**src/rtl/fifo_cmd_sched_pkg.sv**
```systemverilog
// fifo_cmd_sched_pkg: modifier codes, FSM encoding and shared widths for the command scheduler and its bridge
package fifo_cmd_sched_pkg;
  localparam int WORD_W = 32;
  localparam int RSP_W = WORD_W + 2;
  localparam int WRF_DEFAULT = 3;
  localparam int S_IDLE = 0;
  localparam int S_POP = 1;
  localparam int S_TX_WAIT = 2;
  localparam int S_GAP = 3;
  typedef enum logic [1:0] {
    MOD_CONFIG  = 2'd0,
    MOD_DATA    = 2'd1,
    MOD_STATUS  = 2'd2,
    MOD_CHANNEL = 2'd3
  } mod_e;
  typedef enum logic [3:0] {
    IDLE    = 4'(1 << S_IDLE),
    POP     = 4'(1 << S_POP),
    TX_WAIT = 4'(1 << S_TX_WAIT),
    GAP     = 4'(1 << S_GAP)
  } state_e;
endpackage

```
**src/rtl/fifo_cmd_sched_if.sv**
```systemverilog
// fifo_cmd_sched_if: command/response FIFO and transceiver handshakes of the scheduler
interface fifo_cmd_sched_if import fifo_cmd_sched_pkg::*; ();
  logic cmd_empty;
  logic [RSP_W-1:0] cmd_data;
  logic cmd_inc;
  logic rsp_full;
  logic [RSP_W-1:0] rsp_data;
  logic rsp_inc;
  logic [WORD_W-1:0] tx_data;
  logic tx_valid;
  logic tx_ready;
  logic [WORD_W-1:0] rx_data;
  logic rx_valid;
  logic rx_ready;
  modport master (
    input  cmd_empty, cmd_data, rsp_full, tx_ready, rx_data, rx_valid,
    output cmd_inc, rsp_data, rsp_inc, tx_data, tx_valid, rx_ready
  );
  modport slave (
    output cmd_empty, cmd_data, rsp_full, tx_ready, rx_data, rx_valid,
    input  cmd_inc, rsp_data, rsp_inc, tx_data, tx_valid, rx_ready
  );
endinterface

```
**src/rtl/fifo_cmd_sched_rsp_arbiter.sv**
```systemverilog
// rsp_arbiter: merges echo, rx and status sources into the response FIFO, at most one push per two cycles
module rsp_arbiter import fifo_cmd_sched_pkg::*; #(
  parameter int CFG_W = 16,
  parameter int CHAN_W = 2,
  parameter int STAT_W = 16,
  parameter int WRF = WRF_DEFAULT
) (
  input  logic pclk,
  input  logic preset_n,
  input  logic rsp_full,
  input  logic cfg_set,
  input  logic [CFG_W-1:0] cfg_val,
  input  logic chan_set,
  input  logic [CHAN_W-1:0] chan_val,
  input  logic rx_valid,
  input  logic [WORD_W-1:0] rx_data,
  output logic rx_ready,
  input  logic [STAT_W-1:0] stat_in,
  output logic [RSP_W-1:0] rsp_data,
  output logic rsp_inc
);
  logic cfg_pend, chan_pend, rr, wrf_seen, stat_pend, open;
  logic g_cfg, g_chan, g_rx, g_st;
  logic [STAT_W-1:0] snap, stat_v;
  // Grant: echoes first, then rx/status alternating via rr (0 favours rx)
  always_comb begin
    open = !rsp_full && !rsp_inc;
    stat_pend = stat_in != snap;
    g_cfg = open && cfg_pend;
    g_chan = open && !cfg_pend && chan_pend;
    g_rx = open && !cfg_pend && !chan_pend && rx_valid && (!rr || !stat_pend);
    g_st = open && !cfg_pend && !chan_pend && stat_pend && (rr || !rx_valid);
    stat_v = stat_in;
    stat_v[WRF] = stat_in[WRF] | wrf_seen;
  end
  assign rx_ready = g_rx;
  // Pending flags, rr pointer and the registered push; the snapshot keeps raw stat_in so a forced WRF bit never retriggers
  always_ff @(posedge pclk or negedge preset_n) begin
    if (!preset_n) begin
      cfg_pend <= 1'b0;
      chan_pend <= 1'b0;
      rr <= 1'b0;
      wrf_seen <= 1'b0;
      snap <= '0;
      rsp_inc <= 1'b0;
      rsp_data <= '0;
    end else begin
      cfg_pend <= (cfg_pend | cfg_set) & ~g_cfg;
      chan_pend <= (chan_pend | chan_set) & ~g_chan;
      rsp_inc <= g_cfg | g_chan | g_rx | g_st;
      if (g_rx || g_st) rr <= ~rr;
      if (g_rx) wrf_seen <= 1'b1;
      else if (g_st) wrf_seen <= 1'b0;
      if (g_st) snap <= stat_in;
      rsp_data <= g_cfg ? {MOD_CONFIG, WORD_W'(cfg_val)} :
                  g_chan ? {MOD_CHANNEL, WORD_W'(chan_val)} :
                  g_rx ? {MOD_DATA, rx_data} :
                  g_st ? {MOD_STATUS, WORD_W'(stat_v)} : rsp_data;
    end
  end
endmodule

```
**src/rtl/fifo_cmd_sched.sv**
```systemverilog
// fifo_cmd_sched: pops commands from a FWFT FIFO, applies config/channel/tx, and feeds responses back
module fifo_cmd_sched import fifo_cmd_sched_pkg::*; #(
  parameter int CFG_W = 16,
  parameter int CHAN_W = 2,
  parameter int STAT_W = 16,
  parameter int WRF = WRF_DEFAULT
) (
  input  logic pclk,
  input  logic preset_n,
  fifo_cmd_sched_if.master bus,
  output logic [CFG_W-1:0] cfg_o,
  output logic cfg_we,
  output logic [CHAN_W-1:0] chan_o,
  input  logic [STAT_W-1:0] stat_in
);
  state_e state;
  logic chan_we;
  // Command FSM: one pop per IDLE-POP-GAP round, DATA parks in TX_WAIT until the handshake
  always_ff @(posedge pclk or negedge preset_n) begin
    if (!preset_n) begin
      state <= IDLE;
      bus.cmd_inc <= 1'b0;
      bus.tx_valid <= 1'b0;
      bus.tx_data <= '0;
      cfg_o <= '0;
      cfg_we <= 1'b0;
      chan_o <= '0;
      chan_we <= 1'b0;
    end else begin
      bus.cmd_inc <= 1'b0;
      cfg_we <= 1'b0;
      chan_we <= 1'b0;
      case (state)
        IDLE: if (!bus.cmd_empty) begin
          state <= POP;
          bus.cmd_inc <= 1'b1;
        end
        POP: begin
          state <= GAP;
          case (mod_e'(bus.cmd_data[RSP_W-1:WORD_W]))
            MOD_CONFIG: begin
              cfg_o <= bus.cmd_data[CFG_W-1:0];
              cfg_we <= 1'b1;
            end
            MOD_CHANNEL: begin
              chan_o <= bus.cmd_data[CHAN_W-1:0];
              chan_we <= 1'b1;
            end
            MOD_DATA: begin
              bus.tx_data <= bus.cmd_data[WORD_W-1:0];
              bus.tx_valid <= 1'b1;
              state <= TX_WAIT;
            end
            default: ;
          endcase
        end
        TX_WAIT: if (bus.tx_ready) begin
          bus.tx_valid <= 1'b0;
          state <= GAP;
        end
        default: state <= IDLE;
      endcase
    end
  end
  rsp_arbiter #(.CFG_W(CFG_W), .CHAN_W(CHAN_W), .STAT_W(STAT_W), .WRF(WRF)) u_arb (
    .pclk(pclk),
    .preset_n(preset_n),
    .rsp_full(bus.rsp_full),
    .cfg_set(cfg_we),
    .cfg_val(cfg_o),
    .chan_set(chan_we),
    .chan_val(chan_o),
    .rx_valid(bus.rx_valid),
    .rx_data(bus.rx_data),
    .rx_ready(bus.rx_ready),
    .stat_in(stat_in),
    .rsp_data(bus.rsp_data),
    .rsp_inc(bus.rsp_inc)
  );
endmodule

```
**src/flat_wrapper.sv**
```systemverilog
// flat-port wrapper written by rule: the top's interface ports become plain ports
module fifo_cmd_sched_flat import fifo_cmd_sched_pkg::*;
#(
  parameter int CFG_W = 16,
  parameter int CHAN_W = 2,
  parameter int STAT_W = 16,
  parameter int WRF = WRF_DEFAULT
)
  (pclk, preset_n, cfg_o, cfg_we, chan_o, stat_in, bus_cmd_empty, bus_cmd_data, bus_rsp_full, bus_tx_ready, bus_rx_data, bus_rx_valid, bus_cmd_inc, bus_rsp_data, bus_rsp_inc, bus_tx_data, bus_tx_valid, bus_rx_ready);
  fifo_cmd_sched_if bus_i ();
  input  logic pclk;
  input  logic preset_n;
  output logic [CFG_W-1:0] cfg_o;
  output logic cfg_we;
  output logic [CHAN_W-1:0] chan_o;
  input  logic [STAT_W-1:0] stat_in;
  input wire logic [$bits(bus_i.cmd_empty)-1:0] bus_cmd_empty;
  input wire logic [$bits(bus_i.cmd_data)-1:0] bus_cmd_data;
  input wire logic [$bits(bus_i.rsp_full)-1:0] bus_rsp_full;
  input wire logic [$bits(bus_i.tx_ready)-1:0] bus_tx_ready;
  input wire logic [$bits(bus_i.rx_data)-1:0] bus_rx_data;
  input wire logic [$bits(bus_i.rx_valid)-1:0] bus_rx_valid;
  output wire logic [$bits(bus_i.cmd_inc)-1:0] bus_cmd_inc;
  output wire logic [$bits(bus_i.rsp_data)-1:0] bus_rsp_data;
  output wire logic [$bits(bus_i.rsp_inc)-1:0] bus_rsp_inc;
  output wire logic [$bits(bus_i.tx_data)-1:0] bus_tx_data;
  output wire logic [$bits(bus_i.tx_valid)-1:0] bus_tx_valid;
  output wire logic [$bits(bus_i.rx_ready)-1:0] bus_rx_ready;
  assign bus_i.cmd_empty = bus_cmd_empty;
  assign bus_i.cmd_data = bus_cmd_data;
  assign bus_i.rsp_full = bus_rsp_full;
  assign bus_i.tx_ready = bus_tx_ready;
  assign bus_i.rx_data = bus_rx_data;
  assign bus_i.rx_valid = bus_rx_valid;
  assign bus_cmd_inc = bus_i.cmd_inc;
  assign bus_rsp_data = bus_i.rsp_data;
  assign bus_rsp_inc = bus_i.rsp_inc;
  assign bus_tx_data = bus_i.tx_data;
  assign bus_tx_valid = bus_i.tx_valid;
  assign bus_rx_ready = bus_i.rx_ready;
  fifo_cmd_sched #(.CFG_W(CFG_W), .CHAN_W(CHAN_W), .STAT_W(STAT_W), .WRF(WRF)) u_core (.pclk(pclk), .preset_n(preset_n), .bus(bus_i), .cfg_o(cfg_o), .cfg_we(cfg_we), .chan_o(chan_o), .stat_in(stat_in));
endmodule
```
**config.mk**
```make
export PLATFORM = asap7
export DESIGN_NAME = fifo_cmd_sched_flat
export DESIGN_NICKNAME = d
export VERILOG_FILES = /design/src/rtl/fifo_cmd_sched_pkg.sv /design/src/rtl/fifo_cmd_sched_if.sv /design/src/rtl/fifo_cmd_sched_rsp_arbiter.sv /design/src/rtl/fifo_cmd_sched.sv /design/src/flat_wrapper.sv
export SDC_FILE = /design/constraint.sdc
export NUM_CORES = 1
export LEC_CHECK = 0
export ABC_AREA = 0
export BUFFER_PORTS_ARGS = -buffer_cell BUFx2_ASAP7_75t_R
export CORE_MARGIN = 1.2
export CORE_UTILIZATION = 32
export CORNER = BC
export DETAILED_ROUTE_END_ITERATION = 8
export GPL_ROUTABILITY_DRIVEN = 0
export SKIP_LAST_GASP = 1
export SLEW_MARGIN = 30
export SYNTH_ARGS = -nofsm -noshare
export SYNTH_HDL_FRONTEND = slang
export SYNTH_HIERARCHICAL = 1
export SYNTH_MINIMUM_KEEP_SIZE = 0
export SYNTH_SLANG_ARGS = --single-unit
```
**constraint.sdc**
```tcl
# times in ps, capacitances in fF
create_clock -name pclk -period 240 [get_ports pclk]
set_input_delay 48 -clock pclk [delete_from_list [all_inputs] [get_ports pclk]]
set_output_delay 48 -clock pclk [all_outputs]
set_load 10 [all_outputs]
```
Yosys cells after proc, flatten, opt, wreduce, memory -nomap -nowiden
Cells that the tools add are included.
Cells by class
  eq/ne operators: 9
  multiplexer cells: 19
  bitwise operators: 11
  reduce and logical (&&, ||, !) cells: 28
Operators with widths (number)
  $mux W34: 4
  $ne A16 B16 Y1: 1
  $mux W4: 3
  $pmux W4 S3: 1
  $mux W1: 10
  $logic_and A1 B1 Y1: 9
  $reduce_and A2 Y1: 4
  $logic_not A1 Y1: 7
  $ne A2 B2 Y1 const B: 3
  $or A1 B1 Y1: 6
  $eq A4 B1 Y1 const B: 1
  $eq A4 B2 Y1 const B: 1
  $eq A4 B3 Y1 const B: 1
  $reduce_bool A2 Y1: 2
  $reduce_bool A4 Y1: 1
  $logic_or A1 B1 Y1: 3
  $not A1 Y1: 3
  $reduce_and A3 Y1: 1
  $and A1 B1 Y1: 2
  $eq A2 B1 Y1 const B: 1
  $eq A2 B2 Y1 const B: 1
  $logic_not A2 Y1: 1
  $pmux W1 S2: 1
Storage, ports and cells
  flip-flop bits (word level): 113
  input port bits: 88
  output and inout port bits: 89
  logic and storage cells: 82

Depth between registers and ports, before layout
Gate-level depths: netlist of run 1.
  word-level depth: 10
  mapped depth: 9
  gate-level depth less buffers: 6

Hierarchy
The synthesis of run 1 kept the hierarchy.
By module, submodules not included
  rsp_arbiter: times used 1, cells an instance 378, area each 51.088 um^2, seq. area each 20.849 um^2
  fifo_cmd_sched: times used 1, cells an instance 249, area each 36.887 um^2, seq. area each 21.987 um^2

Worst setup path before layout of run 1
Ideal clock, no wire load.
  path kind: reg-to-reg
  start point: register u_core.u_arb.rsp_inc
  end point: register u_core.u_arb.rsp_data[15]
  arrival time: 235.1 ps
  path slack: -1.1 ps
  stages on the path, launching flop included: 9
  buffers on the path: 2
  path through: DFFASRHQNx1 -> INVx1 -> OR3x1 -> OR2x2 -> BUFx2 -> BUFx2 -> AO21x1 -> OR3x1 -> OA211x2
Between the ends
  cells in the longest elaborated chain, start to end: 9
RTL lines
  start: declaration: RTL line fifo_cmd_sched_rsp_arbiter.sv:20  | output logic rsp_inc
  start signal: assignment: RTL line fifo_cmd_sched_rsp_arbiter.sv:50  | rsp_inc <= g_cfg | g_chan | g_rx | g_st;
  $logic_not A1 Y1 (*): RTL line fifo_cmd_sched_rsp_arbiter.sv:27  | open = !rsp_full && !rsp_inc;
  $logic_and A1 B1 Y1 (*): RTL line fifo_cmd_sched_rsp_arbiter.sv:27
  $logic_and A1 B1 Y1: RTL line fifo_cmd_sched_rsp_arbiter.sv:30, fifo_cmd_sched_rsp_arbiter.sv:31, fifo_cmd_sched_rsp_arbiter.sv:32
  $logic_and A1 B1 Y1: RTL line fifo_cmd_sched_rsp_arbiter.sv:31, fifo_cmd_sched_rsp_arbiter.sv:32
  $logic_and A1 B1 Y1 (2 in series): RTL line fifo_cmd_sched_rsp_arbiter.sv:31  | g_rx = open && !cfg_pend && !chan_pend && rx_valid && (!rr || !stat_pend);
  $mux W34: RTL line fifo_cmd_sched_rsp_arbiter.sv:57  | g_rx ? {MOD_DATA, rx_data} :
  $mux W34: RTL line fifo_cmd_sched_rsp_arbiter.sv:56  | g_chan ? {MOD_CHANNEL, WORD_W'(chan_val)} :
  $mux W34: RTL line fifo_cmd_sched_rsp_arbiter.sv:55  | rsp_data <= g_cfg ? {MOD_CONFIG, WORD_W'(cfg_val)} :
  end signal: assignment: RTL line fifo_cmd_sched_rsp_arbiter.sv:55
  end: declaration: RTL line fifo_cmd_sched_rsp_arbiter.sv:19  | output logic [RSP_W-1:0] rsp_data,
Every way passes the cells marked *; elsewhere a longest branch is shown, timed or not.
A chain may end at the register's enable or synchronous reset.

Worst setup path after layout of run 1
  start point: register u_core.u_arb.snap[4]
  end point: output port bus_rx_ready
Between the ends
  cells in the longest elaborated chain, start to end: 4
RTL lines
  start: declaration: RTL line fifo_cmd_sched_rsp_arbiter.sv:24  | logic [STAT_W-1:0] snap, stat_v;
  start signal: assignment: RTL line fifo_cmd_sched_rsp_arbiter.sv:54  | if (g_st) snap <= stat_in;
  $ne A16 B16 Y1: RTL line fifo_cmd_sched_rsp_arbiter.sv:28  | stat_pend = stat_in != snap;
  $logic_not A1 Y1: RTL line fifo_cmd_sched_rsp_arbiter.sv:31
  $logic_or A1 B1 Y1: RTL line fifo_cmd_sched_rsp_arbiter.sv:31
  $logic_and A1 B1 Y1: RTL line fifo_cmd_sched_rsp_arbiter.sv:31
  end: declaration: RTL line flat_wrapper.sv:28  | output wire logic [$bits(bus_i.rx_ready)-1:0] bus_rx_ready;
Every way passes these cells.

==> results of run 1 <==
state kept, by name, indices dropped and copies added (netlist names):
signal	count
u_core/u_arb/rr	1
u_core/cfg_o	16
u_core/chan_we	1
u_core/u_arb/wrf_seen	1
u_core/bus.cmd_inc	1
u_core/u_arb/snap	16
u_core/u_arb/cfg_pend	1
u_core/chan_o	2
u_core/state	4
u_core/cfg_we	1
u_core/u_arb/rsp_inc	1
u_core/u_arb/rsp_data	34
u_core/bus.tx_valid	1
u_core/bus.tx_data	32
u_core/u_arb/chan_pend	1
metrics by stage:
stage | instances | power, W | cell area [um^2] | hold slack (ps) | utilization, %
final | 1122 | 0.00493 | 120 | 2.01 | 44.9
after global routing | 1122 | 0.00508 | 120 | 0.168 | 44.9
after CTS | 1119 | 0.00494 | 120 | 0.332 | 44.7
after detailed placement | 1036 | 0.00409 | 110 | 38.6 | 41.2
after global placement | 1036 | 0.00408 | 110 | 38.4 | 41.2
after floorplan | 738 | 0.00356 | 92.8 | 22.2 | -
how the worst min path moves through the flow:
stage | from | end | depth (start not counted)
after CTS | bus_cmd_data[1] | u_core/cfg_o[1]$_DFFE_PN0P_ | 2
after global routing | preset_n | u_core/bus.tx_data[14]$_DFFE_PN0P_ | 2
after global placement | u_core/u_arb/wrf_seen$_DFFE_PN0P_ | u_core/u_arb/wrf_seen$_DFFE_PN0P_ | 1
after detailed placement | u_core/u_arb/wrf_seen$_DFFE_PN0P_ | u_core/u_arb/wrf_seen$_DFFE_PN0P_ | 1
after floorplan | preset_n | u_core/state[0]$_DFFE_PN1P_ | 0
final | preset_n | u_core/bus.tx_data[14]$_DFFE_PN0P_ | 2
logic make-up after synthesis:
| kind of cell | synth area share [%] |
|---|---|
| xor+xnor | 3.41 |
| flops | 48.7 |
| buf+inv | 9.91 |
| compound gates | 21.2 |
| simple gates | 16.7 |
| other cells | 0.0994 |
layer usage:
| metal | global-route usage [%] | share of wire, % | up-vias |
|---|---|---|---|
| M1 | - | - | 2706 |
| M2 | 17.4 | 39 | 3909 |
| M3 | 14.6 | 48 | 431 |
| M4 | 3.32 | 9.1 | 101 |
| M5 | 2.43 | 4.1 | 0 |
| M6 | 0 | 0 | 0 |
| M7 | 0 | 0 | - |
repair_timing:
action	4_1_cts	5_1_grt
endpoints found under the setup margin	1	41
resized for setup	3	2
hold endpoints to repair	80	3
setup buffers	3	3
pin swaps	3	6
hold buffers	48	2
layout by cell type (no fill, tap or decap), drive strengths merged, types with 18 or more instances in the layout:
master and n:
INV 131, BUF 292, AND4 18, DFFASRHQN 113, AO21 50, NAND2 54
AND2 20, AND3 20, AO32 18, TIEHI 113, OA211 28, OA21 51
OR3 29
layout make-up:
type | instances | area, um^2 | share of cell area, %
clock buffers | 17 | 3.37 | 2.81
clock inverters | 15 | 2.16 | 1.80
inverters | 119 | 5.25 | 4.37
multi-input cells | 350 | 36.3 | 30.3
flip-flops and latches | 113 | 42.8 | 35.7
well taps | 120 | 3.50 | 2.91
tie cells | 113 | 4.94 | 4.12
repair buffers | 275 | 21.7 | 18.0
worst max-delay path, cell delays in order, from the launching register on:
cell and delay (ps):
DFFASRHQNx1 45, XNOR2x2 27, OR4x1 33, NOR2x1 12
AO21x1 17, AND2x2 18, BUFx6f 17
power breakdown:
part           total, W  internal (W)  switching [W]  leakage, nW
clock network  0.000826      0.000442       0.000384         4.41
logic           0.00275       0.00107        0.00168         45.1
registers       0.00135       0.00115       0.000202         13.2
==> summary.md, run 1 <==
| Metric | Value |
|---|---|
| Crit start category | register |
| Endpoints failing setup | 1 |
| Reg2Reg Setup Slack | slightly above 5 ps |
| Endpoints failing hold | 0 |
| Die H | 19.0 um |
| Via Count | 7147 |
| CP Capture Type | output pin |
| # Max-Cap Violations | 0 |
| Vias in the first global route | about 6600 |
| Post-DP HPWL | 1710 um |
| Die Wd | 19.0 um |
| Synth Flop Type | DFFASRHQNx1 |
| Synth top area share | about half |
| Fill count | 1393 |
| Netlist Area Pre-Place | 88.0 um^2 |
| TritonCTS Buffers | 17 |
| Max clock buf depth | 2 |
| Commonest cells in the netlist | INVx1 (118), DFFASRHQNx1 (113), NAND2x1 (53) |
| Slew @ Worst Pin | slightly below 90 ps |
| Req. time, crit path | 192 ps |
| Pre-CTS WS | -3.42 ps |
| Yosys cell types | 33 |
| Count leader, synth | INVx1 |
| Total grt overflow | 0 |
| Hold Path Class | in2async |
| Routed vias/inst | 6.37 |
| Syn_area_per_cell | 0.140 um^2 |
| Row count | 60 |
| Ports | 177 |
| Top cells by area, synth | DFFASRHQNx1 (49%), OA21x2 (5.9%), INVx1 (5.9%) |
| Leakage | 62.7 nW |
| Slew HR | between 70% and 80% |
| Crit Path Category | reg2out |
| Arrival time at the worst endpoint | between 200 and 250 ps |
| Fmax | 3520 MHz |
| Worst setup endpoint | bus_rx_ready |
| Num Clock Sinks | 113 |
| Max Slew Vio Count | 0 |
| CP Launch Point | u_core/u_arb/snap[4]$_DFFE_PN0P_ |
| Outcome | complete, but fails checks |
| Core area | approximately 270 um^2 |
| Post-route setup slack | -44.2 ps |
| Period Utilization, post-route | 118% |
| Reg-to-Reg Start | u_core/u_arb/snap[4]$_DFFE_PN0P_ |
| Synth Instances | 627 |
| Final wirelength | 2250 um |
| Routed length on M4 | 205 um |
| Layout cell share with drive strength beyond 1 | 42.3% |
| R2R cell count | 7 |
| Die ar. | approximately 360 um^2 |
| Largest net degree at the start of global routing | 43 |
| Final #Nets | 1077 |
| Initial DRC Count | between 150 and 200 |
| Final ANT Viol Nets | 0 |
| Critical R2R Capture | u_core/u_arb/rsp_data[10]$_DFFE_PN0P_ |
| CTS tree | built |
| P&R area growth vs syn | 36.5% |
| DR WL M3 | 1070 um |
| Worst-path clk slew | 13 ps |
| Fin crit period | 284 ps |
| CP max FO | 2 |
| PortBufs | around 180 |
| Post-route DRC | 0 |
| Worst skew pair latency | around 65 ps |
| Clock Root Buffer | BUFx4 |
| Peak supply drop | roughly 0.016 V |
| Failing checks | negative setup slack |
| Wire length on M2 | 877 um |
| Gr usage total | 7.66% |
| Sequential area share after synthesis | between 40% and 50% |
| Final setup TNS | -44.2 ps |
| Ant. Diodes | 0 |
| Top cell type by total area after synthesis | DFFASRHQNx1 |
| Initial core utilization | 32.9% |
| Cell Pwr Density | 41100 nW/um^2 |
| DRT Pass-1 Iters | 4 |
| Wirelength per Cell | roughly 2 um |
| H-tree levels | 4 |
| Clk_skew | 6.45 ps |
| Unrepaired setup endpoints after global routing | yes |
| Seq cells post-synth | 113 |
| Global-route wire length before repair | 3510 um |
| YS warnings | 34 |
| Asr flop ratio synth | 100% |
No activity file was read; power rests on OpenSTA's default activity.
==> run 2, diff against run 1 <==
CORE_MARGIN = not set   (was 1.2)
==> run 2 against run 1 <==
- the flow still finishes with violations (negative setup slack)
- combinational power barely moved
- sequential share of layout area rose by 0.065 points
- routed wire length rose by 0.53%
- global-route usage rose by 0.30 points
- clock skew rose by 0.84 ps
- critical endpoint unchanged
- largest power group unchanged
==> summary.md, run 2 (synthesis gave the netlist of run 1 again) <==
| Metric | Value |
|---|---|
| Leakage | 62.3 nW |
| Cell Pwr Density | 41200 nW/um^2 |
| Most frequent cells in the layout | BUFx2 (221), INVx1 (117), DFFASRHQNx1 (113), TIEHIx1 (113), NAND2x1 (53) |
| Top reg by flops | u_core/u_arb/rsp_data |
| Req. time, crit path | 192 ps |
| Hold Path Class | in2reg |
| Fmax | 3540 MHz |
| Wirelength per Cell | 2.02 um |
| CP Capture Type | output pin |
| CP max FO | 2 |
| Final wirelength | approximately 2300 um |
| Unrepaired setup endpoints after global routing | yes |
| Post-DP HPWL | 1670 um |
| P&R area growth vs syn | 36.2% |
| Gr usage total | 7.95% |
| Num Clock Sinks | ~110 |
| Crit Path Category | reg2out |
| Largest register FFs | 34 |
| Routed vias/inst | roughly 6.3 |
| Core area | approximately 270 um^2 |
| Reg2Reg Setup Slack | 6 ps |
| Outcome | complete, but fails checks |
| Via Count | just over 7000 |
| Ant. Diodes | 0 |
| Clock Root Buffer | BUFx4 |
| TritonCTS Buffers | 17 |
| Commonest non-fill, non-tap cell in the layout | BUFx2 |
| Vias in the first global route | 6643 |
| Crit start category | register |
| Slew @ Worst Pin | 105 ps |
| Endpoints failing hold | 0 |
| Fin crit period | about 280 ps |
| Regs by FF count | u_core/u_arb/rsp_data (34), u_core/bus.tx_data (32) |
| Layout cell share with drive strength beyond 1 | ~42% |
| Period Utilization, post-route | 118% |
| Worst-path clk slew | 12 ps |
| PortBufs | 176 |
| H-tree levels | 4 |
| Final #Nets | 1073 |
| Worst skew pair latency | 64 ps |
| Die H | 18.6 um |
| Total grt overflow | 0 |
| Arrival time at the worst endpoint | about 230 ps |
| Post-route DRC | 0 |
| Final Total Pwr | 0.00494 W |
| DRT Pass-1 Iters | 4 |
| Die ar. | 345 um^2 |
| Largest net degree at the start of global routing | 39 |
| Max clock buf depth | 2 |
| Ports | between 150 and 200 |
| Initial DRC Count | 190 |
| Clk_skew | 7.29 ps |
| Die Wd | 18.6 um |
| Max Slew Vio Count | 0 |
| Failing checks | negative setup slack |
| Peak supply drop | 0.0166 V |
| Post-route setup slack | -42.3 ps |
| Final ANT Viol Nets | 0 |
| Row count | 61 |
| # Max-Cap Violations | 0 |
| Initial core utilization | 32.3% |
| CTS tree | built |
| Global-route wire length before repair | 3460 um |
| Final core occ | 44.0% |
| Endpoints failing setup | 1 |
| Slew HR | 67.0% |
## run 2: changes by cell type in the layout (fill, tap and decap cells not counted), sizes merged
cell | before | now
INV | 131 | 129
BUF | 292 | 290
## run 2: worst paths after layout
| kind | startpoint | end | depth (start not counted) |
|---|---|---|---|
| min in group asynchronous | preset_n | u_core/bus.cmd_inc$_DFF_PN0_ | 2 |
| hold / removal | bus_cmd_data[0] | u_core/chan_o[0]$_DFFE_PN0P_ | 2 |
| hold reg to reg | u_core/u_arb/rsp_data[3]$_DFFE_PN0P_ | u_core/u_arb/rsp_data[3]$_DFFE_PN0P_ | 1 |
| max in group asynchronous | preset_n | u_core/bus.tx_data[5]$_DFFE_PN0P_ | 3 |
| setup / recovery | u_core/u_arb/snap[3]$_DFFE_PN0P_ | bus_rx_ready | 6 |
| setup reg to reg | u_core/u_arb/snap[3]$_DFFE_PN0P_ | u_core/u_arb/rsp_data[7]$_DFFE_PN0P_ | 7 |
## run 2: per-stage QoR
stage | setup TNS, ps | hold WS [ps] | cells | worst slack, ps | area [um^2]
after floorplan | 0 | 22.2 | 738 | 9.39 | 92.8
after global placement | -6.43 | 38.4 | 1033 | -1.29 | 110
after detailed placement | -12.6 | 38.6 | 1033 | -2.15 | 110
after CTS | -45.0 | 0.0388 | 1112 | -45.0 | 119
after global routing | -49.4 | 0.796 | 1120 | -49.4 | 120
final | -42.3 | 3.06 | 1120 | -42.3 | 120
## run 2: final cells by class
type | count | area, um^2
fillers | 1419 | 152
flip-flops and latches | 113 | 42.8
multi-input cells | 350 | 36.3
repair buffers | 271 | 21.4
inverters | 119 | 5.25
tie cells | 113 | 4.94
clock buffers | 19 | 3.72
well taps | 122 | 3.56
clock inverters | 13 | 1.84
## run 2: power breakdown
group / switching (W) / leakage (nW) / internal, W / total (W)
Sequential: 0.000202 / 13.2 / 0.00115 / 0.00135
Combinational: 0.00168 / 44.7 / 0.00108 / 0.00277
Clock: 0.000358 / 4.45 / 0.000467 / 0.000825
Total: 0.00224 / 62.3 / 0.00270 / 0.00494
## run 2: per-layer routing
| layer | track usage, % | part of all wire (%) | vias up | routed length, um |
|---|---|---|---|---|
| M6 | 0 | 0 | 0 | 0 |
| M5 | 2.66 | 4.1 | 0 | 92 |
| M7 | 0 | 0 | - | 0 |
| M4 | 3.34 | 9.6 | 106 | 216 |
| M2 | 17.0 | 37 | 3881 | 826 |
| M1 | - | - | 2700 | - |
| M3 | 16.1 | 50 | 404 | 1120 |
## run 2: repair_timing
action,CTS,global route
gates cloned,0,0
pin swaps,5,2
hold buffers,43,4
endpoints found under the setup margin,1,1
hold endpoints to repair,58,5
setup buffers,4,4
gates resized for setup,3,0
## run 2: critical path: stages (launching register included)
cell,delay (ps)
DFFASRHQNx1,46
XNOR2x2,28
OR4x1,30
NOR2x1,12
AO21x1,17
AND2x2,19
BUFx6f,17
==> run 3, diff against run 2 <==
ABC_AREA = 1   (was 0)
RECOVER_POWER = 100   (was not set)
==> run 3 against run 2 <==
- the run still ends with negative setup slack unresolved
- critical path type unchanged
- routed wire length fell by 2.9%
- worst setup slack gained 17 ps
- highest routed layer unchanged
- sequential power down 8%
- first-iteration DRC count is 38% lower
==> summary.md, run 3 <==
| Metric | Value |
|---|---|
| DR WL M3 | 1040 um |
| Hold Path Class | in2reg |
| Reg2Reg Setup Slack | -7 ps |
| Arrival time at the worst endpoint | 217 ps |
| Sw power | 0.00246 W |
| CTS tree | built |
| Count leader, synth | INVx1 |
| Cells after DPL | 1100 |
| Die ar. | 374 um^2 |
| Largest net degree at the start of global routing | 35 |
| Critical Path Slowest Stage Cell | DFFASRHQNx1 |
| Gr usage total | 7.35% |
| Max Slew Vio Count | 0 |
| Pint | 0.00259 W |
| Total grt overflow | 0 |
| Largest family of logic cells by synthesized area | compound AO/OA/AOI/OAI gates |
| Endpoints failing hold | 0 |
| Vias in the first global route | between 6000 and 7000 |
| Initial core utilization | between 30% and 40% |
| Fin crit period | 265 ps |
| Syn_area_per_cell | ~0.14 um^2 |
| Unrepaired setup endpoints after global routing | yes |
| Period Utilization, post-route | 111% |
| Final ANT Viol Nets | 0 |
| Layout cell share with drive strength beyond 1 | 34.8% |
| Commonest cells in the netlist | INVx1 (178), DFFASRHQNx1 (113), OAI21x1 (105) |
| Via Count | 7089 |
| Global-route wire length before repair | roughly 3400 um |
| Clk_skew | 5.82 ps |
| Ports | about 180 |
| Hold_ws | 4.43 ps |
| Critical-path cell list | XOR2x2 > NAND2x1 > NOR2x1 > NAND2x1 > OAI21x1 > NAND2x2 > INVx2 > BUFx6f |
| Die Wd | between 15 and 20 um |
| Regs by FF count | u_core/u_arb/rsp_data (34), u_core/bus.tx_data (32) |
| Clock power frac | 16.4% |
| Synth Instances | ~700 |
| Post-route DRC | 0 |
| Final #Nets | 1158 |
| Yosys cell types | 28 |
| Post-route setup slack | -25.3 ps |
| Leakage | around 60 nW |
| Post-synthesis xor/xnor area fraction | between 5 and 6% |
| Routed length on M4 | between 150 and 200 um |
| Num Clock Sinks | roughly 110 |
| Post-route non-filler standard cell count | 1208 |
| Commonest non-fill, non-tap cell in the layout | BUFx2 |
| Worst skew pair latency | 64 ps |
| Clock Root Buffer | BUFx4 |
| Max clock buf depth | 2 |
| Endpoints failing setup | 21 |
| Post-route cell area | 128 um^2 |
| P&R area growth vs syn | 32.7% |
| PortBufs | between 150 and 200 |
| Core area | 294 um^2 |
| TritonCTS Buffers | 17 |
| Final setup TNS | -90.8 ps |
| Seq cells post-synth | approximately 110 |
| Netlist Area Pre-Place | 96.1 um^2 |
| Post-synthesis simple-gate area fraction | between 10 and 15% |
| Synth Flop Type | DFFASRHQNx1 |
| Outcome | complete, but fails checks |
| Wirelength per Cell | ~1.8 um |
| Failing checks | negative setup slack |
| Peak supply drop | 0.00947 V |
| Most frequent cells in the layout | BUFx2 (238), INVx1 (179), DFFASRHQNx1 (113), TIEHIx1 (113), OAI21x1 (105) |
| Top cells by area, synth | DFFASRHQNx1 (45%), OAI21x1 (13%), INVx1 (8.1%) |
| Req. time, crit path | between 150 and 200 ps |
| CP peak stage delay | 44 ps |
| Sequential area share after synthesis | 44.6% |
| Top reg by flops | u_core/u_arb/rsp_data |
| Family with the most delay on the worst path | simple AND/OR/NAND/NOR gates |
| # Max-Cap Violations | 0 |
| Wire length on M2 | 870 um |
| Worst-path clk slew | approximately 11 ps |
| Row count | 63 |
| Slew HR | 51.5% |
| YS warnings | 34 |
| Cell Pwr Density | 39600 nW/um^2 |
| Slew @ Worst Pin | roughly 160 ps |
| Final wirelength | 2190 um |
| Synth top area share | 44.6% |
| Adder-cell area share of the yosys netlist | 0% |
| Top cell type by total area after synthesis | DFFASRHQNx1 |
| Post-DP HPWL | approximately 1700 um |
| DRT Pass-1 Iters | 3 |
| Crit Path Category | reg2out |
| CP max FO | 2 |
| Routed vias/inst | 5.87 |
| Crit start category | register |
| Most used cell, CP | NAND2x1 |
| Switch share | 48.7% |
| Largest register FFs | 34 |
| H-tree levels | 4 |
| Fmax | 3770 MHz |
| CP Capture Type | output pin |
| Ant. Diodes | 0 |
| Asr flop ratio synth | between 90% and 100% |
| Sequential Power Share | 24.6% |
| Initial DRC Count | 118 |
| Placement Cell Area | roughly 120 um^2 |
| Comb pwr share | 59.0% |
| Crit path buf inv count | 2 |
| Die H | 19.3 um |
| Post-synthesis compound-gate area fraction | 23.8% |
[run 3: cell types whose count changed in the layout (fill, tap and decap cells not counted), sizes merged, moves of 18 or more]
cell,before,now
INV,129,198
OAI21,0,105
AO21,50,18
NOR2,3,57
OA21,51,2
OR3,29,1
AND4,18,0
OA211,28,0
AOI21,3,38
[run 3: final timing paths]
path,start,to,cells past startpoint
setup reg to reg,u_core/u_arb/snap[4]$_DFFE_PN0P_,u_core/u_arb/rsp_data[33]$_DFFE_PN0P_,12
hold reg to reg,u_core/u_arb/rsp_data[17]$_DFFE_PN0P_,u_core/u_arb/rsp_data[17]$_DFFE_PN0P_,1
max in group asynchronous,preset_n,u_core/u_arb/rsp_data[25]$_DFFE_PN0P_,4
setup / recovery,u_core/u_arb/snap[9]$_DFFE_PN0P_,bus_rx_ready,8
hold / removal,stat_in[4],u_core/u_arb/snap[4]$_DFFE_PN0P_,2
min in group asynchronous,preset_n,u_core/u_arb/snap[4]$_DFFE_PN0P_,3
[run 3: logic make-up after synthesis]
kind of cell              Yosys count
buffers and inverters             217
AOI/OAI and AO/OA                 194
and+or+nand+nor                   134
DFF                               113
xor gates and xnor gates           31
other                               2
[run 3: worst register-to-register path: stages (launching register included)]
cell	delay, ps
DFFASRHQNx1	46
BUFx2	21
XNOR2x2	22
NOR2x1	9
NAND2x1	14
NOR2x1	15
NAND2x1	14
AOI21x1	13
NAND2x1	30
BUFx6f	26
INVx2	12
NAND2x1	12
OAI21x1	9
[run 3: timing repair]
action	in CTS	in global routing
endpoints found under the setup margin	1	12
resized for setup	4	7
hold buffers	46	4
gates cloned	0	1
setup buffers	17	11
hold endpoints to repair	82	6
pin swaps	7	14
[run 3: metal layers]
metal,part of all wire (%),vias to the layer above,track usage [%]
M6,0,0,0
M4,7.8,117,2.60
M7,0,-,0
M5,4.9,0,2.66
M3,48,323,14.5
M2,40,3903,16.4
M1,-,2746,-
[run 3: power by group through the flow]
stage | logic [W] | registers, W | clock network (W)
floorplan | 0.00237 | 0.00127 | 0
global placement | 0.00282 | 0.00128 | 0
detailed placement | 0.00283 | 0.00128 | 0
CTS | 0.00295 | 0.00124 | 0.000843
global route | 0.00310 | 0.00126 | 0.000868
finish | 0.00298 | 0.00124 | 0.000830
[run 3: metrics by stage]
step | worst slack (ps) | utilization, % | power (W)
4_1_cts | -31.7 | 43.1 | 0.00504
3_3_place_gp | 6.63 | 39.8 | 0.00410
6_report | -25.3 | 43.4 | 0.00505
3_5_place_dp | 6.45 | 39.8 | 0.00411
2_1_floorplan | 2.93 | - | 0.00364
5_1_grt | -36.0 | 43.4 | 0.00523
[run 3: layout make-up]
type | instances | area, um^2
multi-input cells | 359 | 41.2
fillers | 1598 | 166
flip-flops and latches | 113 | 42.8
clock buffers | 20 | 4.01
well taps | 126 | 3.67
repair buffers | 279 | 21.6
tie cells | 113 | 4.94
clock inverters | 11 | 0.948
inverters | 187 | 8.31
